This design was run with modified .lib files in place of the original ASAP7 PDK's. Gate delays, capacitances and power were changed (see the excerpt below), so these are not the results of the original ASAP7. The PDK's .lef, .gds and wire RC files are unchanged.

==> config.mk <==
export PLATFORM = asap7
export DESIGN_NAME = wb_writer
export DESIGN_NICKNAME = d
export VERILOG_FILES = /design/src/rtl/wb_writer.sv
export SDC_FILE = /design/constraint.sdc
export NUM_CORES = 1
export LEC_CHECK = 0
export BC_NLDM_LIB_FILES = /design/modified/asap7sc7p5t_AO_RVT_FF_nldm_211120.lib /design/modified/asap7sc7p5t_INVBUF_RVT_FF_nldm_220122.lib /design/modified/asap7sc7p5t_OA_RVT_FF_nldm_211120.lib /design/modified/asap7sc7p5t_SIMPLE_RVT_FF_nldm_211120.lib /design/modified/asap7sc7p5t_SEQ_RVT_FF_nldm_220123.lib
export CAP_MARGIN = 10
export CORE_MARGIN = 1
export CORE_UTILIZATION = 50
export CORNER = BC
export DETAILED_ROUTE_END_ITERATION = 10
export DONT_BUFFER_PORTS = 1
export PLACE_DENSITY = 0.68
export SLEW_MARGIN = 15
export SYNTH_ARGS = -nofsm -noshare
export SYNTH_HDL_FRONTEND = slang
export SYNTH_SLANG_ARGS = --single-unit
==> constraint.sdc <==
# times in ps, capacitances in fF
create_clock -name clk -period 535 [get_ports clk]
set_input_delay 26.75 -clock clk [delete_from_list [all_inputs] [get_ports clk]]
set_output_delay 26.75 -clock clk [all_outputs]
set_load 2 [all_outputs]
==> src/rtl/wb_writer.sv <==
// wb_writer: writeback-stage driver producing one registered register-file write per retiring instruction.
// Loads park in WAIT_MEM until mem_rvalid or a freeze-aware timeout; rst is synchronous active-low.
module wb_writer #(
    parameter int SUPPRESS_PC = 1,
    parameter int MEM_TIMEOUT = 64
) (
    input  logic        clk,
    input  logic        rst,
    input  logic        freeze,
    input  logic        flush,
    input  logic        in_valid,
    output logic        in_ready,
    input  logic        in_wb_en,
    input  logic        in_mem_r_en,
    input  logic [3:0]  in_dest,
    input  logic [31:0] in_alu_result,
    input  logic        mem_rvalid,
    input  logic [31:0] mem_rdata,
    output logic        wb_en,
    output logic [3:0]  dest_wb,
    output logic [31:0] result_wb,
    output logic        busy,
    output logic        err
);
    typedef enum logic [1:0] {IDLE, WAIT_MEM, WRITE} state_t;

    localparam logic [7:0] LAST = 8'(MEM_TIMEOUT - 1);

    state_t      state_q, state_d;
    logic [7:0]  cnt_q, cnt_d;
    logic [3:0]  ldest_q, ldest_d;
    logic        lwb_q, lwb_d;
    logic        wb_en_q, wb_en_d;
    logic [3:0]  dest_q, dest_d;
    logic [31:0] result_q, result_d;
    logic        err_q, err_d;
    logic        accept;

    assign in_ready  = state_q != WAIT_MEM;
    assign busy      = state_q == WAIT_MEM;
    assign accept    = in_valid & in_ready & ~freeze & ~flush;
    assign wb_en     = wb_en_q;
    assign dest_wb   = dest_q;
    assign result_wb = result_q;
    assign err       = err_q;

    always_comb begin
        state_d  = state_q;
        cnt_d    = cnt_q;
        ldest_d  = ldest_q;
        lwb_d    = lwb_q;
        wb_en_d  = 1'b0;
        dest_d   = dest_q;
        result_d = result_q;
        err_d    = err_q;
        if (state_q == WAIT_MEM) begin
            // rvalid is honoured under freeze and beats the timeout on the expiry cycle
            if (mem_rvalid) begin
                state_d = lwb_q ? WRITE : IDLE;
                if (lwb_q) begin
                    wb_en_d  = !((SUPPRESS_PC != 0) && ldest_q == 4'hF);
                    dest_d   = ldest_q;
                    result_d = mem_rdata;
                end
            end else if (!freeze) begin
                if (cnt_q == LAST) begin
                    err_d   = 1'b1;
                    state_d = IDLE;
                end else begin
                    cnt_d = cnt_q + 8'd1;
                end
            end
        end else begin
            state_d = IDLE;
            if (accept) begin
                if (in_mem_r_en) begin
                    state_d = WAIT_MEM;
                    ldest_d = in_dest;
                    lwb_d   = in_wb_en;
                    cnt_d   = 8'd0;
                end else if (in_wb_en) begin
                    state_d  = WRITE;
                    wb_en_d  = !((SUPPRESS_PC != 0) && in_dest == 4'hF);
                    dest_d   = in_dest;
                    result_d = in_alu_result;
                end
            end
        end
    end

    always_ff @(posedge clk) begin
        if (!rst) begin
            state_q  <= IDLE;
            cnt_q    <= 8'd0;
            ldest_q  <= 4'd0;
            lwb_q    <= 1'b0;
            wb_en_q  <= 1'b0;
            dest_q   <= 4'd0;
            result_q <= 32'd0;
            err_q    <= 1'b0;
        end else begin
            state_q  <= state_d;
            cnt_q    <= cnt_d;
            ldest_q  <= ldest_d;
            lwb_q    <= lwb_d;
            wb_en_q  <= wb_en_d;
            dest_q   <= dest_d;
            result_q <= result_d;
            err_q    <= err_d;
        end
    end
endmodule

==> asap7_excerpts/config.mk <==
# Excerpt of asap7/config.mk
# A value set with ?= is a default, which the design's own settings replace.
export DONT_USE_CELLS          = *x1p*_ASAP7* *xp*_ASAP7*
export DONT_USE_CELLS          += SDF* ICG*
export IO_PLACER_H             ?= M4
export IO_PLACER_V             ?= M5
export MIN_ROUTING_LAYER       ?= M2
export MIN_CLK_ROUTING_LAYER   ?= M4
export MAX_ROUTING_LAYER       ?= M7
==> asap7_excerpts/tech.lef <==
# Excerpt of asap7/lef/asap7_tech_1x_201209.lef
LAYER M2
  TYPE ROUTING ;
  DIRECTION HORIZONTAL ;
  WIDTH 0.018 ;
  PITCH 0.045 0.036 ;
END M2
LAYER M3
  TYPE ROUTING ;
  DIRECTION VERTICAL ;
  PITCH 0.036 ;
  WIDTH 0.018 ;
END M3
LAYER M4
  TYPE ROUTING ;
  DIRECTION HORIZONTAL ;
  PITCH 0.048 ;
  WIDTH 0.024 ;
END M4
LAYER M5
  TYPE ROUTING ;
  DIRECTION VERTICAL ;
  PITCH 0.048 ;
  WIDTH 0.024 ;
END M5
LAYER M6
  TYPE ROUTING ;
  DIRECTION HORIZONTAL ;
  PITCH 0.064 ;
  WIDTH 0.032 ;
END M6
LAYER M7
  TYPE ROUTING ;
  DIRECTION VERTICAL ;
  PITCH 0.064 ;
  WIDTH 0.032 ;
  TYPE ROUTING ;
  DIRECTION VERTICAL ;
END M7
# Excerpt of asap7/lef/asap7sc7p5t_28_R_1x_220121a.lef
SITE asap7sc7p5t
  CLASS CORE ;
  SIZE 0.054 BY 0.270 ;
END asap7sc7p5t
==> asap7_excerpts/setRC.tcl <==
# Excerpt of asap7/setRC.tcl
# kohm/um and fF/um, for estimates until the routed wires are extracted.
set_layer_rc -layer M2 -resistance 4.62311E-02 -capacitance 1.84542E-01
set_layer_rc -layer M3 -resistance 3.63251E-02 -capacitance 1.53955E-01
set_layer_rc -layer M4 -resistance 2.03083E-02 -capacitance 1.89434E-01
set_layer_rc -layer M5 -resistance 1.93005E-02 -capacitance 1.71593E-01
set_layer_rc -layer M6 -resistance 1.18619E-02 -capacitance 1.76146E-01
set_layer_rc -layer M7 -resistance 1.25311E-02 -capacitance 1.47030E-01
set_wire_rc -signal -resistance 3.23151E-02 -capacitance 1.73323E-01
set_wire_rc -clock -resistance 5.13971E-02 -capacitance 1.44549E-01
==> asap7_excerpts/modified/cells.lib <==
/* Modified .lib (not the original ASAP7 values) */
/* Excerpt of the modified library that the flow read. It holds, for a selection of cell families,
   the type with the most instances after synthesis of run 1. It also covers part of the worst setup
   path after synthesis of run 1. Some of that path's arcs have their delay table, with only the
   index points near the path's slews and loads. Of an arc's conditions, only those that set its
   delay on the path are kept. Further tables are examples, with their first few index points only.
   Units and nominal conditions, the same in each file, are given once. Everything else is left out.
   */
/* /design/modified/asap7sc7p5t_AO_RVT_FF_nldm_211120.lib (modified) */
library (asap7sc7p5t_AO_RVT_FF_nldm_211120) {
  delay_model : table_lookup;
  capacitive_load_unit (1,ff);
  leakage_power_unit : "1pW";
  time_unit : "1ps";
  voltage_unit : "1V";
  input_threshold_pct_fall : 50;
  input_threshold_pct_rise : 50;
  nom_voltage : 0.77;
  output_threshold_pct_fall : 50;
  output_threshold_pct_rise : 50;
  slew_lower_threshold_pct_fall : 10;
  slew_lower_threshold_pct_rise : 10;
  slew_upper_threshold_pct_fall : 90;
  slew_upper_threshold_pct_rise : 90;
  lu_table_template (delay_template_7x7_x1) {
    variable_1 : input_net_transition;
    variable_2 : total_output_net_capacitance;
  }
  power_lut_template (power_template_7x7_x1) {
    variable_1 : input_transition_time;
    variable_2 : total_output_net_capacitance;
  }
  cell (AO21x1_ASAP7_75t_R) {
    area : 0.08748;
    leakage_power () {
      value : 29.5254;
    }
    pin (Y) {
      direction : output;
      function : "(A1 * A2) + (B)";
      internal_power () {
        related_pin : "B";
        when : "(!A1 * !A2)";
        rise_power (power_template_7x7_x1) {
          index_1 ("5, 10, 20");
          index_2 ("0.72, 1.44");
          values ( \
            "0.0896854, 0.0939046", \
            "0.085379, 0.0888509", \
            "0.0828576, 0.0860047" \
          );
        }
      }
    }
    pin (A1) {
      direction : input;
      capacitance : 0.520807;
    }
    pin (A2) {
      direction : input;
      capacitance : 0.532705;
    }
    pin (B) {
      direction : input;
      capacitance : 0.532949;
    }
  }
  cell (AOI22x1_ASAP7_75t_R) {
    area : 0.1458;
    pin (Y) {
      direction : output;
      function : "(!A1 * !B1) + (!A1 * !B2) + (!A2 * !B1) + (!A2 * !B2)";
      timing () {
        related_pin : "A2";
        timing_sense : negative_unate;
        timing_type : combinational;
        when : "(A1 * !B1 * B2)";
        cell_rise (delay_template_7x7_x1) {
          index_1 ("20, 40");
          index_2 ("2.88, 5.76");
          values ( \
            "20.4848, 28.582", \
            "26.3462, 35.6346" \
          );
        }
      }
    }
    pin (A1) {
      direction : input;
      capacitance : 1.00708;
    }
    pin (A2) {
      direction : input;
      capacitance : 1.12137;
    }
    pin (B1) {
      direction : input;
      capacitance : 0.92668;
    }
    pin (B2) {
      direction : input;
      capacitance : 1.04879;
    }
  }
}
/* /design/modified/asap7sc7p5t_INVBUF_RVT_FF_nldm_220122.lib (modified) */
library (asap7sc7p5t_INVBUF_RVT_FF_nldm_211120) {
  lu_table_template (delay_template_7x7_x1) {
    variable_1 : input_net_transition;
    variable_2 : total_output_net_capacitance;
  }
  cell (BUFx2_ASAP7_75t_R) {
    area : 0.0729;
    leakage_power () {
      value : 41.7497;
    }
    pin (Y) {
      direction : output;
      function : "A";
      timing () {
        related_pin : "A";
        timing_sense : positive_unate;
        timing_type : combinational;
        cell_rise (delay_template_7x7_x1) {
          index_1 ("5, 10");
          index_2 ("1.44, 2.88, 5.76");
          values ( \
            "11.9347, 14.0856, 17.8996", \
            "13.3688, 15.5142, 19.3305" \
          );
        }
      }
    }
    pin (A) {
      direction : input;
      capacitance : 0.617435;
    }
  }
  cell (INVx1_ASAP7_75t_R) {
    area : 0.04374;
    leakage_power () {
      value : 20.5482;
    }
    pin (Y) {
      direction : output;
      function : "!A";
      timing () {
        related_pin : "A";
        timing_sense : negative_unate;
        timing_type : combinational;
        cell_rise (delay_template_7x7_x1) {
          index_1 ("5, 10");
          index_2 ("0.72, 1.44, 2.88");
          values ( \
            "5.50842, 7.60293, 11.7043", \
            "7.07598, 9.38648, 13.4694" \
          );
        }
      }
    }
    pin (A) {
      direction : input;
      capacitance : 0.567484;
    }
  }
}
/* /design/modified/asap7sc7p5t_OA_RVT_FF_nldm_211120.lib (modified) */
library (asap7sc7p5t_OA_RVT_FF_nldm_211120) {
  lu_table_template (delay_template_7x7_x1) {
    variable_1 : input_net_transition;
    variable_2 : total_output_net_capacitance;
  }
  power_lut_template (power_template_7x7_x1) {
    variable_1 : input_transition_time;
    variable_2 : total_output_net_capacitance;
  }
  cell (OA211x2_ASAP7_75t_R) {
    area : 0.11664;
    leakage_power () {
      value : 40.6519;
    }
    pin (Y) {
      direction : output;
      function : "(A1 * B * C) + (A2 * B * C)";
      internal_power () {
        related_pin : "C";
        when : "(!A1 * A2 * B)";
        rise_power (power_template_7x7_x1) {
          index_1 ("5, 10");
          index_2 ("1.44, 2.88");
          values ( \
            "0.208009, 0.213447", \
            "0.20608, 0.211334" \
          );
        }
      }
    }
    pin (A1) {
      direction : input;
      capacitance : 0.551989;
    }
    pin (A2) {
      direction : input;
      capacitance : 0.581827;
    }
    pin (B) {
      direction : input;
      capacitance : 0.445757;
    }
    pin (C) {
      direction : input;
      capacitance : 0.456206;
    }
  }
  cell (OA21x2_ASAP7_75t_R) {
    area : 0.10206;
    pin (Y) {
      direction : output;
      function : "(A1 * B) + (A2 * B)";
      timing () {
        related_pin : "A1";
        timing_sense : positive_unate;
        timing_type : combinational;
        cell_rise (delay_template_7x7_x1) {
          index_1 ("5, 10, 20, 40");
          index_2 ("1.44, 2.88");
          values ( \
            "17.9893, 20.9", \
            "19.6702, 22.5816", \
            "22.893, 25.7744", \
            "27.6165, 30.57" \
          );
        }
      }
    }
    pin (A1) {
      direction : input;
      capacitance : 0.630724;
    }
    pin (A2) {
      direction : input;
      capacitance : 0.66146;
    }
    pin (B) {
      direction : input;
      capacitance : 0.649047;
    }
  }
}
/* /design/modified/asap7sc7p5t_SIMPLE_RVT_FF_nldm_211120.lib (modified) */
library (asap7sc7p5t_SIMPLE_RVT_FF_nldm_250407) {
  lu_table_template (delay_template_7x7) {
    variable_1 : input_net_transition;
    variable_2 : total_output_net_capacitance;
  }
  cell (AND3x1_ASAP7_75t_R) {
    area : 0.08748;
    cell_leakage_power : 29.6619;
    leakage_power () {
      value : 29.6619;
    }
    pin (Y) {
      direction : output;
      function : "(A * B * C)";
      timing () {
        related_pin : "A";
        timing_sense : positive_unate;
        timing_type : combinational;
        cell_rise (delay_template_7x7) {
          index_1 ("5, 10");
          index_2 ("0.72, 1.44, 2.88");
          values ( \
            "16.1947, 18.8268, 23.3212", \
            "17.4858, 20.1032, 24.5907" \
          );
        }
      }
    }
    pin (A) {
      direction : input;
      capacitance : 0.561857;
    }
    pin (B) {
      direction : input;
      capacitance : 0.526704;
    }
    pin (C) {
      direction : input;
      capacitance : 0.555059;
    }
  }
  cell (NAND2x1_ASAP7_75t_R) {
    area : 0.08748;
    cell_leakage_power : 27.0184;
    leakage_power () {
      value : 27.0184;
    }
    pin (Y) {
      direction : output;
      function : "(!A) + (!B)";
      timing () {
        related_pin : "A";
        timing_sense : negative_unate;
        timing_type : combinational;
        cell_rise (delay_template_7x7) {
          index_1 ("5, 10, 20");
          index_2 ("0.72, 1.44");
          values ( \
            "7.13454, 8.97662", \
            "8.64246, 10.4955", \
            "11.3108, 13.5156" \
          );
        }
      }
    }
    pin (A) {
      direction : input;
      capacitance : 0.884764;
    }
    pin (B) {
      direction : input;
      capacitance : 0.886051;
    }
  }
  cell (NOR2x1_ASAP7_75t_R) {
    area : 0.08748;
    cell_leakage_power : 24.3126;
    leakage_power () {
      value : 24.3126;
    }
    pin (Y) {
      direction : output;
      function : "(!A * !B)";
      timing () {
        related_pin : "A";
        timing_sense : negative_unate;
        timing_type : combinational;
        cell_rise (delay_template_7x7) {
          index_1 ("5, 10, 20");
          index_2 ("0.72, 1.44");
          values ( \
            "6.38392, 8.16131", \
            "7.53061, 9.36473", \
            "9.00791, 11.1947" \
          );
        }
      }
    }
    pin (A) {
      direction : input;
      capacitance : 0.827974;
    }
    pin (B) {
      direction : input;
      capacitance : 0.839184;
    }
  }
  cell (OR2x2_ASAP7_75t_R) {
    area : 0.08748;
    cell_leakage_power : 48.0596;
    leakage_power () {
      value : 48.0596;
    }
    pin (Y) {
      direction : output;
      function : "(A) + (B)";
    }
    pin (A) {
      direction : input;
      capacitance : 0.516707;
    }
    pin (B) {
      direction : input;
      capacitance : 0.514838;
    }
  }
  cell (OR5x1_ASAP7_75t_R) {
    area : 0.11664;
    pin (Y) {
      direction : output;
      function : "(A) + (B) + (C) + (D) + (E)";
      timing () {
        related_pin : "E";
        timing_sense : positive_unate;
        timing_type : combinational;
        cell_fall (delay_template_7x7) {
          index_1 ("20, 40");
          index_2 ("1.44, 2.88, 5.76");
          values ( \
            "51.3855, 58.5514, 70.3411", \
            "54.7111, 61.8843, 73.718" \
          );
        }
      }
    }
    pin (A) {
      direction : input;
      capacitance : 0.510606;
    }
    pin (B) {
      direction : input;
      capacitance : 0.47023;
    }
    pin (C) {
      direction : input;
      capacitance : 0.468427;
    }
    pin (D) {
      direction : input;
      capacitance : 0.468792;
    }
    pin (E) {
      direction : input;
      capacitance : 0.505484;
    }
  }
}
/* /design/modified/asap7sc7p5t_SEQ_RVT_FF_nldm_220123.lib (modified) */
library (asap7sc7p5t_SEQ_RVT_FF_nldm_220123) {
  lu_table_template (delay_template_7x7) {
    variable_1 : input_net_transition;
    variable_2 : total_output_net_capacitance;
  }
  power_lut_template (passive_power_template_7x1) {
    variable_1 : input_transition_time;
  }
  cell (DFFHQNx1_ASAP7_75t_R) {
    area : 0.2916;
    leakage_power () {
      value : 114.53;
    }
    pin (QN) {
      direction : output;
      function : "IQN";
      timing () {
        related_pin : "CLK";
        timing_sense : non_unate;
        timing_type : rising_edge;
        cell_fall (delay_template_7x7) {
          index_1 ("5, 10");
          index_2 ("2.88, 5.76");
          values ( \
            "52.3725, 63.5361", \
            "54.2997, 65.462" \
          );
        }
      }
    }
    pin (CLK) {
      direction : input;
      capacitance : 0.574211;
      internal_power () {
        when : "(!D * !QN)";
        fall_power (passive_power_template_7x1) {
          index_1 ("5, 10, 20");
          values ( \
            "0.802932, 0.796451, 0.790682" \
          );
        }
      }
    }
    pin (D) {
      direction : input;
      capacitance : 0.683485;
    }
    ff (IQN,IQNN) {
      clocked_on : "CLK";
      next_state : "!D";
    }
  }
}
Results with the modified .lib:
# --- The excerpt's cells in the synthesized netlist of run 1 ---
synth_cell_usage:
  columns: ["cell_type", "count", "total_area_um2"]
  rows:
  - ["INVx1", 58, 2.537]
  - ["DFFHQNx1", 53, 15.455]
  - ["OA211x2", 42, 4.899]
  - ["AO21x1", 41, 3.587]
  - ["AND3x1", 38, 3.324]
  - ["OR2x2", 33, 2.887]
  - ["BUFx2", 26, 1.895]
  - ["OA21x2", 11, 1.123]
  - ["NAND2x1", 11, 0.962]
  - ["AOI22x1", 2, 0.292]
  - ["OR5x1", 1, 0.117]
  - ["NOR2x1", 1, 0.087]
  - ["other types (11)", 31, 3.164]
  - ["total", 348, 40.328]

# --- Worst setup path after synthesis of run 1, arc by arc ---
# No wires, ideal clock.
synth_path_start:
  path_type: "reg-to-reg"
  launch_clk_at_ps: 0.0
synth_arcs:
  columns: ["cell_type", "pins", "edges", "in_slew_ps", "load_cap_fF", "arc_delay_ps", "t_out_ps"]
  rows:
  - ["DFFHQNx1", "CLK->QN", "rise->fall", 0.0, 3.44, 52.6, 52.6]
  - ["OR4x2", "B->Y", "fall->fall", 34.5, 2.68, 54.2, 106.8]
  - ["OR5x1", "E->Y", "fall->fall", 21.7, 2.50, 57.0, 163.8]
  - ["AOI22x1", "A2->Y", "fall->rise", 29.0, 3.40, 24.7, 188.5]
  - ["OA21x2", "A1->Y", "rise->rise", 32.8, 0.62, 24.3, 212.7]
  - ["OA21x2", "A1->Y", "rise->rise", 7.9, 0.68, 17.4, 230.2]
synth_path_end:
  t_arrival_ps: 230.2
  t_required_ps: 515.9
  setup_slack_ps: 285.7

Results with the modified .lib:
==> results of run 1 <==
worst max-delay path: cells and delay by family, from the launching register on:
kind | cells | cell delay [ps]
simple gates | 1 | 57
flops | 1 | 54
buf+inv | 2 | 86
compound gates | 3 | 204
final timing paths:
kind | startpoint | end | slack [ps] | depth (start not counted)
setup / recovery | state_q[0]$_SDFFE_PN0P_ | dest_wb[3]$_SDFFE_PN0P_ | 126 | 6
hold / removal | in_wb_en | lwb_q$_SDFFE_PN0P_ | 0.8 | 2
setup reg to reg | state_q[0]$_SDFFE_PN0P_ | dest_wb[3]$_SDFFE_PN0P_ | 126 | 6
hold reg to reg | err$_SDFFE_PN0P_ | err$_SDFFE_PN0P_ | 58 | 2
state kept, by name (all words and copies together), names as in the netlist:
signal,cells
result_wb,32
wb_en,1
dest_wb,4
ldest_q,4
err,1
cnt_q,8
state_q,2
lwb_q,1
routing by layer:
layer	vias up	global-route usage (%)
M1	1168	-
M2	1531	18.0
M3	244	15.3
M4	74	4.20
M5	0	4.08
M6	0	0
M7	-	0
power groups by stage:
| stage | Clock (mW) | Combinational, mW | Sequential, mW |
|---|---|---|---|
| detailed placement | 0 | 0.0194 | 0.175 |
| global route | 0.0891 | 0.0242 | 0.169 |
| floorplan | 0 | 0.0201 | 0.175 |
| global placement | 0 | 0.0193 | 0.175 |
| CTS | 0.0859 | 0.0227 | 0.169 |
| finish | 0.0841 | 0.0228 | 0.169 |
cells in the final DEF (no fill, tap or decap):
master / instances
INVx1: 58
DFFHQNx1: 53
OA211x2: 42
AO21x1: 41
AND3x1: 38
OR2x2: 33
BUFx2: 16
NAND2x1: 11
AND2x2: 11
OA21x2: 11
AND4x1: 4
AO32x1: 4
AND5x1: 3
OR3x1: 2
AOI22x1: 2
OR4x1: 2
BUFx3: 2
OR4x2: 1
OR5x1: 1
NOR2x1: 1
OR3x2: 1
AOI21x1: 1
AO33x2: 1
BUFx24: 1
BUFx4f: 1
INVx4: 1
metrics by stage:
stage / area, um^2 / utilization, % / worst slack [ps]
finish: 42.2 / 54.8 / 126
global route: 42.2 / 54.8 / 101
CTS: 42.1 / 54.7 / 119
detailed placement: 40.4 / 52.4 / 113
global placement: 40.4 / 52.4 / 120
floorplan: 40.3 / - / 286
layout make-up:
cell class	instances	share of cell area [%]
clock inverters	1	0.207
repair buffers	13	2.32
well taps	64	4.43
multi-input cells	210	48.2
flip-flops and latches	53	36.7
inverters	58	6.02
clock buffers	7	2.18
kinds of logic (layout without fill, tap and decap cells):
logic type             Yosys count  count (layout)  share of synthesized area, %
AOI/OAI and AO/OA              102             102                          26.4
buffers and inverters           85              79                          11.3
DFF                             53              53                          38.3
and+or+nand+nor                108             108                          24.0
repair_timing:
action / 4_1_cts / 5_1_grt
hold endpoints to repair: 46 / 1
resized for setup: 0 / 0
hold buffers: 10 / 1
==> reports/results.ini, run 1 <==
[layout]
seq_area_um2 = 15.5
final_nets = 417
drive_gt1_share_pct = 35.4
diodes = 0
syn_to_final_growth_pct = 4.56
multi_input_area_um2 = 20.3
stdcell_count = 406
fillCellCount = 416

[min_path]
min_path_type = in -> reg

[setup_path]
critPathLaunchType = flip-flop
crit_chain = INVx1 > NAND2x1 > INVx1 > AO32x1 > OA211x2 > OA21x2
cp.required_ps = 579
crit_type = reg -> reg
worstPathArrival_ps = 454
end_kind = flip-flop
critPathSlowestCell = AO32x1
cp_slowest_stage_delay_ps = 109
crit_path_frequent_cell = INVx1
crit_fanout = 37

[place]
place_hpwl_um = 565
gp_congestion = 0.509
dp.cells = 387
io_buffer_count = 0

[detailed_routing]
drt_wl_total_um = 854
m4_length_um = 114
wl_m3_um = 351
drc_errors = 0
drtPass1Iterations = 4
top_layer = M5
avgViaCountPerCell = 7.43
postRouteAntennaNets = 0
drtIter0Drc = 60
wl_m2_um = 316
wl_per_cell_um = 2.10
num_vias = 3017

[sta]
hold_viol = 0
holdWs_ps = 0.763
rsz0062_at_grt = no
setup_viol = 0
finalCritPeriodShare_pct = 76.5
slew_violations = 0
worst_pin_slew_ps = 192
slew_headroom_pct = 40.1
fmax_ghz = 2.44
fin_setup_tns_ps = 0
fin_crit_ps = 409
fin_worst_skew_ps = 5.56

[cts]
cts.sinks = 53
cts_setup_buffers = 0
htreeDepth = 2
cts_buffer_depth = 2
cts_buffers = 5
clk_latency_ps = 42
cts_tree = built
clkTransAtPathRegs_ps = 36
cts_root_buf = BUFx2

[synthesis]
yosys.area.top_type = DFFHQNx1
yosys-top-cells-count = 58 x INVx1, 53 x DFFHQNx1, 42 x OA211x2
synth_top_area_share_pct = 38.3
syn-instance-count = 348
synth_area_leaders = DFFHQNx1 38%, OA211x2 12%, AO21x1 8.9%
synth_fp_nets = 424
ys_ff_latch = 53
synth_area_um2 = 40.3
yosysSeqAreaShare_pct = 38.3
synth_ff_type = DFFHQNx1
synth_cell_types = 23
synth_most_common_cell = INVx1
avgSynthCellArea_um2 = 0.116
synth_warnings = 1
synthArstFlopShare_pct = 0

[pwr]
seq_power_share_pct = 61.3
combinationalPowerShare_pct = 8.3
cellLeakagePower_nw = 15.0
switching_share_pct = 24.0
p_switching_mw = 0.0663
finalPower_mw = 0.276
ir_worst_vdd_uv = 1880
p_int_mw = 0.210
powerDensity_nw_per_um2 = 6540
clkPwrFrac_pct = 30.5

[die]
die_w_um = 11.0
core-area_um2 = 77.0
die-area_um2 = 121
fp-row-count = 32
initial_core_util_pct = 52.4
die_h_um = 11.0
io_pins = 116

[global_route]
grt_pass1_wl_um = 1320
grtUsageTotal_pct = 8.44
overflow = 0
grt_max_degree = 42
grt_pass1_vias = 2769

[flow_run]
max-cap-violations = 0

[status]
status = finished, final reports clean

(Power assumes the default switching activity.)
==> run 2, diff against run 1 <==
==> constraint.sdc (replaced) <==
# times in ps, capacitances in fF
create_clock -name clk -period 380 [get_ports clk]
set_input_delay 19 -clock clk [delete_from_list [all_inputs] [get_ports clk]]
set_output_delay 19 -clock clk [all_outputs]
set_load 2 [all_outputs]
Results with the modified .lib:
==> run 2 against run 1 <==
  * Setup slack got worse by 27 ps
  * Clock power up 43%
  * Non-clock buffer count increased by 10
  * Clock-buffer cell count unchanged
  * First-iteration DRC count is 42% higher
  * Sequential cell count did not move
  * Maximum frequency rose by 46%
  * Register-to-register slack lost 27 ps
  * Critical path type unchanged
  * Critical endpoint is now result_wb[28]$_SDFFE_PN0P_
  * Largest cell class unchanged
  * Largest power group unchanged
==> reports/results.ini, run 2 (synthesized netlist as in run 1, its figures left out) <==
[die]
core-area_um2 = 77.0  ; unchanged
io_pins = 116  ; unchanged
initial_core_util_pct = 52.4  ; unchanged
die_h_um = 11.0  ; unchanged
die_w_um = 11.0  ; unchanged
die-area_um2 = 121  ; unchanged
fp-row-count = 32  ; unchanged

[detailed_routing]
wl_m3_um = 345  ; -1.7%
postRouteAntennaNets = 0  ; unchanged
m4_length_um = 105  ; -7.9%
drc_errors = 0  ; unchanged
wl_m2_um = 322  ; +1.9%
avgViaCountPerCell = 7.21  ; -3.0%
drtPass1Iterations = 2  ; -2
top_layer = M5
drtIter0Drc = 85  ; +42%
num_vias = 2998  ; -0.63%
wl_per_cell_um = 2.01  ; -4.2%
drt_wl_total_um = 838  ; -1.9%

[sta]
slew_violations = 0  ; unchanged
fmax_ghz = 3.56  ; +46%
hold_viol = 0  ; unchanged
worst_pin_slew_ps = 119  ; -72.6 ps
fin_setup_tns_ps = 0  ; unchanged
setup_viol = 0  ; unchanged
fin_ws_ps = 99.1  ; -26.7 ps
fin_worst_skew_ps = 4.24  ; -1.32 ps
fin_crit_ps = 281  ; -128 ps
finalCritPeriodShare_pct = 73.9  ; -2.6 points
rsz0062_at_grt = no
slew_headroom_pct = 62.8  ; +23 points

[pwr]
seq_power_share_pct = 60.9  ; -0.4 points
clkPwrFrac_pct = 30.6  ; about the same
combinationalPowerShare_pct = 8.5  ; +0.2 points
p_switching_mw = 0.0953  ; +44%
powerDensity_nw_per_um2 = 9110  ; +39%
ir_worst_vdd_uv = 2590  ; +38%
switching_share_pct = 24.4  ; +0.35 points
p_int_mw = 0.296  ; +41%
cellLeakagePower_nw = 15.3  ; +2.3%

[setup_path]
crit_type = reg -> reg
crit_chain = NAND2x1 > INVx1 > AOI22x1 > BUFx3 > OR2x2 > OA211x2
cp.required_ps = 409  ; -170 ps
crit_family = compound AO/OA/AOI/OAI gates
end_kind = flip-flop
crit_fanout = 21  ; -43%
r2r_setup_slack_ps = 99  ; -27 ps
cp_slowest_stage_delay_ps = 64  ; -45 ps
worstPathArrival_ps = 310  ; -143 ps
critPathLaunchType = flip-flop
crit_buf_inv = 2  ; unchanged
critPathSlowestCell = DFFHQNx1

[cts]
cts.sinks = 53  ; unchanged
clkTransAtPathRegs_ps = 35  ; about the same
cts_tree = built
clk_latency_ps = 41  ; about the same
cts_buffer_depth = 2  ; unchanged
cts_setup_buffers = 0  ; unchanged
htreeDepth = 2  ; unchanged
ctsResizeCount = 0  ; unchanged
cts_root_buf = BUFx2
cts_buffers = 5  ; unchanged

[place]
dpl_worst_slack_ps = 106  ; -6.95 ps
gp_congestion = 0.509  ; about the same
place_hpwl_um = 586  ; +3.7%
io_buffer_count = 0  ; unchanged

[layout]
largest_reg_flops = 32  ; unchanged
diodes = 0  ; unchanged
layout_commonest_cell = INVx1
fillCellCount = 437  ; +5.0%
drive_gt1_share_pct = 37.2  ; +1.8 points
seq_area_um2 = 15.5  ; unchanged
syn_to_final_growth_pct = 6.47
fin_util_pct = 55.8  ; +1.0 points
final_nets = 427  ; +2.4%
final_cell_mix = 58 x INVx1, 53 x DFFHQNx1, 42 x OA211x2, 41 x AO21x1, 38 x AND3x1
multi_input_area_um2 = 20.3  ; unchanged

[global_route]
overflow = 0  ; unchanged
grt_pass1_vias = 2744  ; -0.90%
grt_max_degree = 55  ; +31%
grtUsageTotal_pct = 8.17  ; -0.27 points
grt_pass1_wl_um = 1290  ; -2.6%

[min_path]
min_path_type = in -> reg

[flow_run]
max-cap-violations = 0  ; unchanged

[status]
status = finished, final reports clean

[run 2: cell types whose count changed in the layout (fill, tap and decap cells not counted)]
cell   previous run  this run
BUFx2            16        23
BUFx3             2         5
[run 2: worst register-to-register path, delay by kind of cell (launching register included)]
kind	cells	stage delay (ps)
AO/OA/AOI/OAI	2	83
buffers and inverters	2	71
AND/OR/NAND/NOR	2	52
flip-flops	1	64
[run 2: metrics by stage]
step	hold WS (ps)	instances	total power, mW	cell area (um^2)
CTS	1.18	413	0.392	42.7
global route	0.102	416	0.401	42.9
floorplan	27.7	348	0.275	40.3
detailed placement	24.0	390	0.274	40.6
global placement	24.5	390	0.274	40.6
finish	2.57	416	0.391	42.9
[run 2: repair_timing]
| item | CTS | global route |
|---|---|---|
| endpoints found under the setup margin | 0 | 0 |
| hold buffers | 15 | 3 |
| hold endpoints to repair | 53 | 3 |
[run 2: worst paths after layout]
check | from | endpoint | cells past startpoint
setup reg to reg | state_q[1]$_SDFFE_PN0P_ | result_wb[28]$_SDFFE_PN0P_ | 6
hold reg to reg | err$_SDFFE_PN0P_ | err$_SDFFE_PN0P_ | 2
setup / recovery | state_q[1]$_SDFFE_PN0P_ | result_wb[28]$_SDFFE_PN0P_ | 6
hold / removal | in_dest[2] | dest_wb[2]$_SDFFE_PN0P_ | 2
[run 2: layout make-up]
class                      instances  area share (%)
multi-input combinational        210            47.3
sequential                        53            36.0
inverter                          58            5.91
tap                               64            4.35
timing repair buffer              23            4.07
clock buffer                       7            2.14
clock inverter                     1           0.204
[run 2: power by group through the flow]
stage / logic, mW / registers (mW) / clock network [mW]
after floorplan: 0.0283 / 0.247 / 0
after global placement: 0.0271 / 0.247 / 0
after detailed placement: 0.0272 / 0.247 / 0
after CTS: 0.0327 / 0.238 / 0.121
after global routing: 0.0350 / 0.238 / 0.127
final: 0.0333 / 0.238 / 0.120
[run 2: metal layers]
metal	track usage, %	vias to the layer above
M1	-	1188
M2	18.9	1517
M3	14.4	222
M4	3.24	71
M5	3.74	0
M6	0	0
M7	0	-
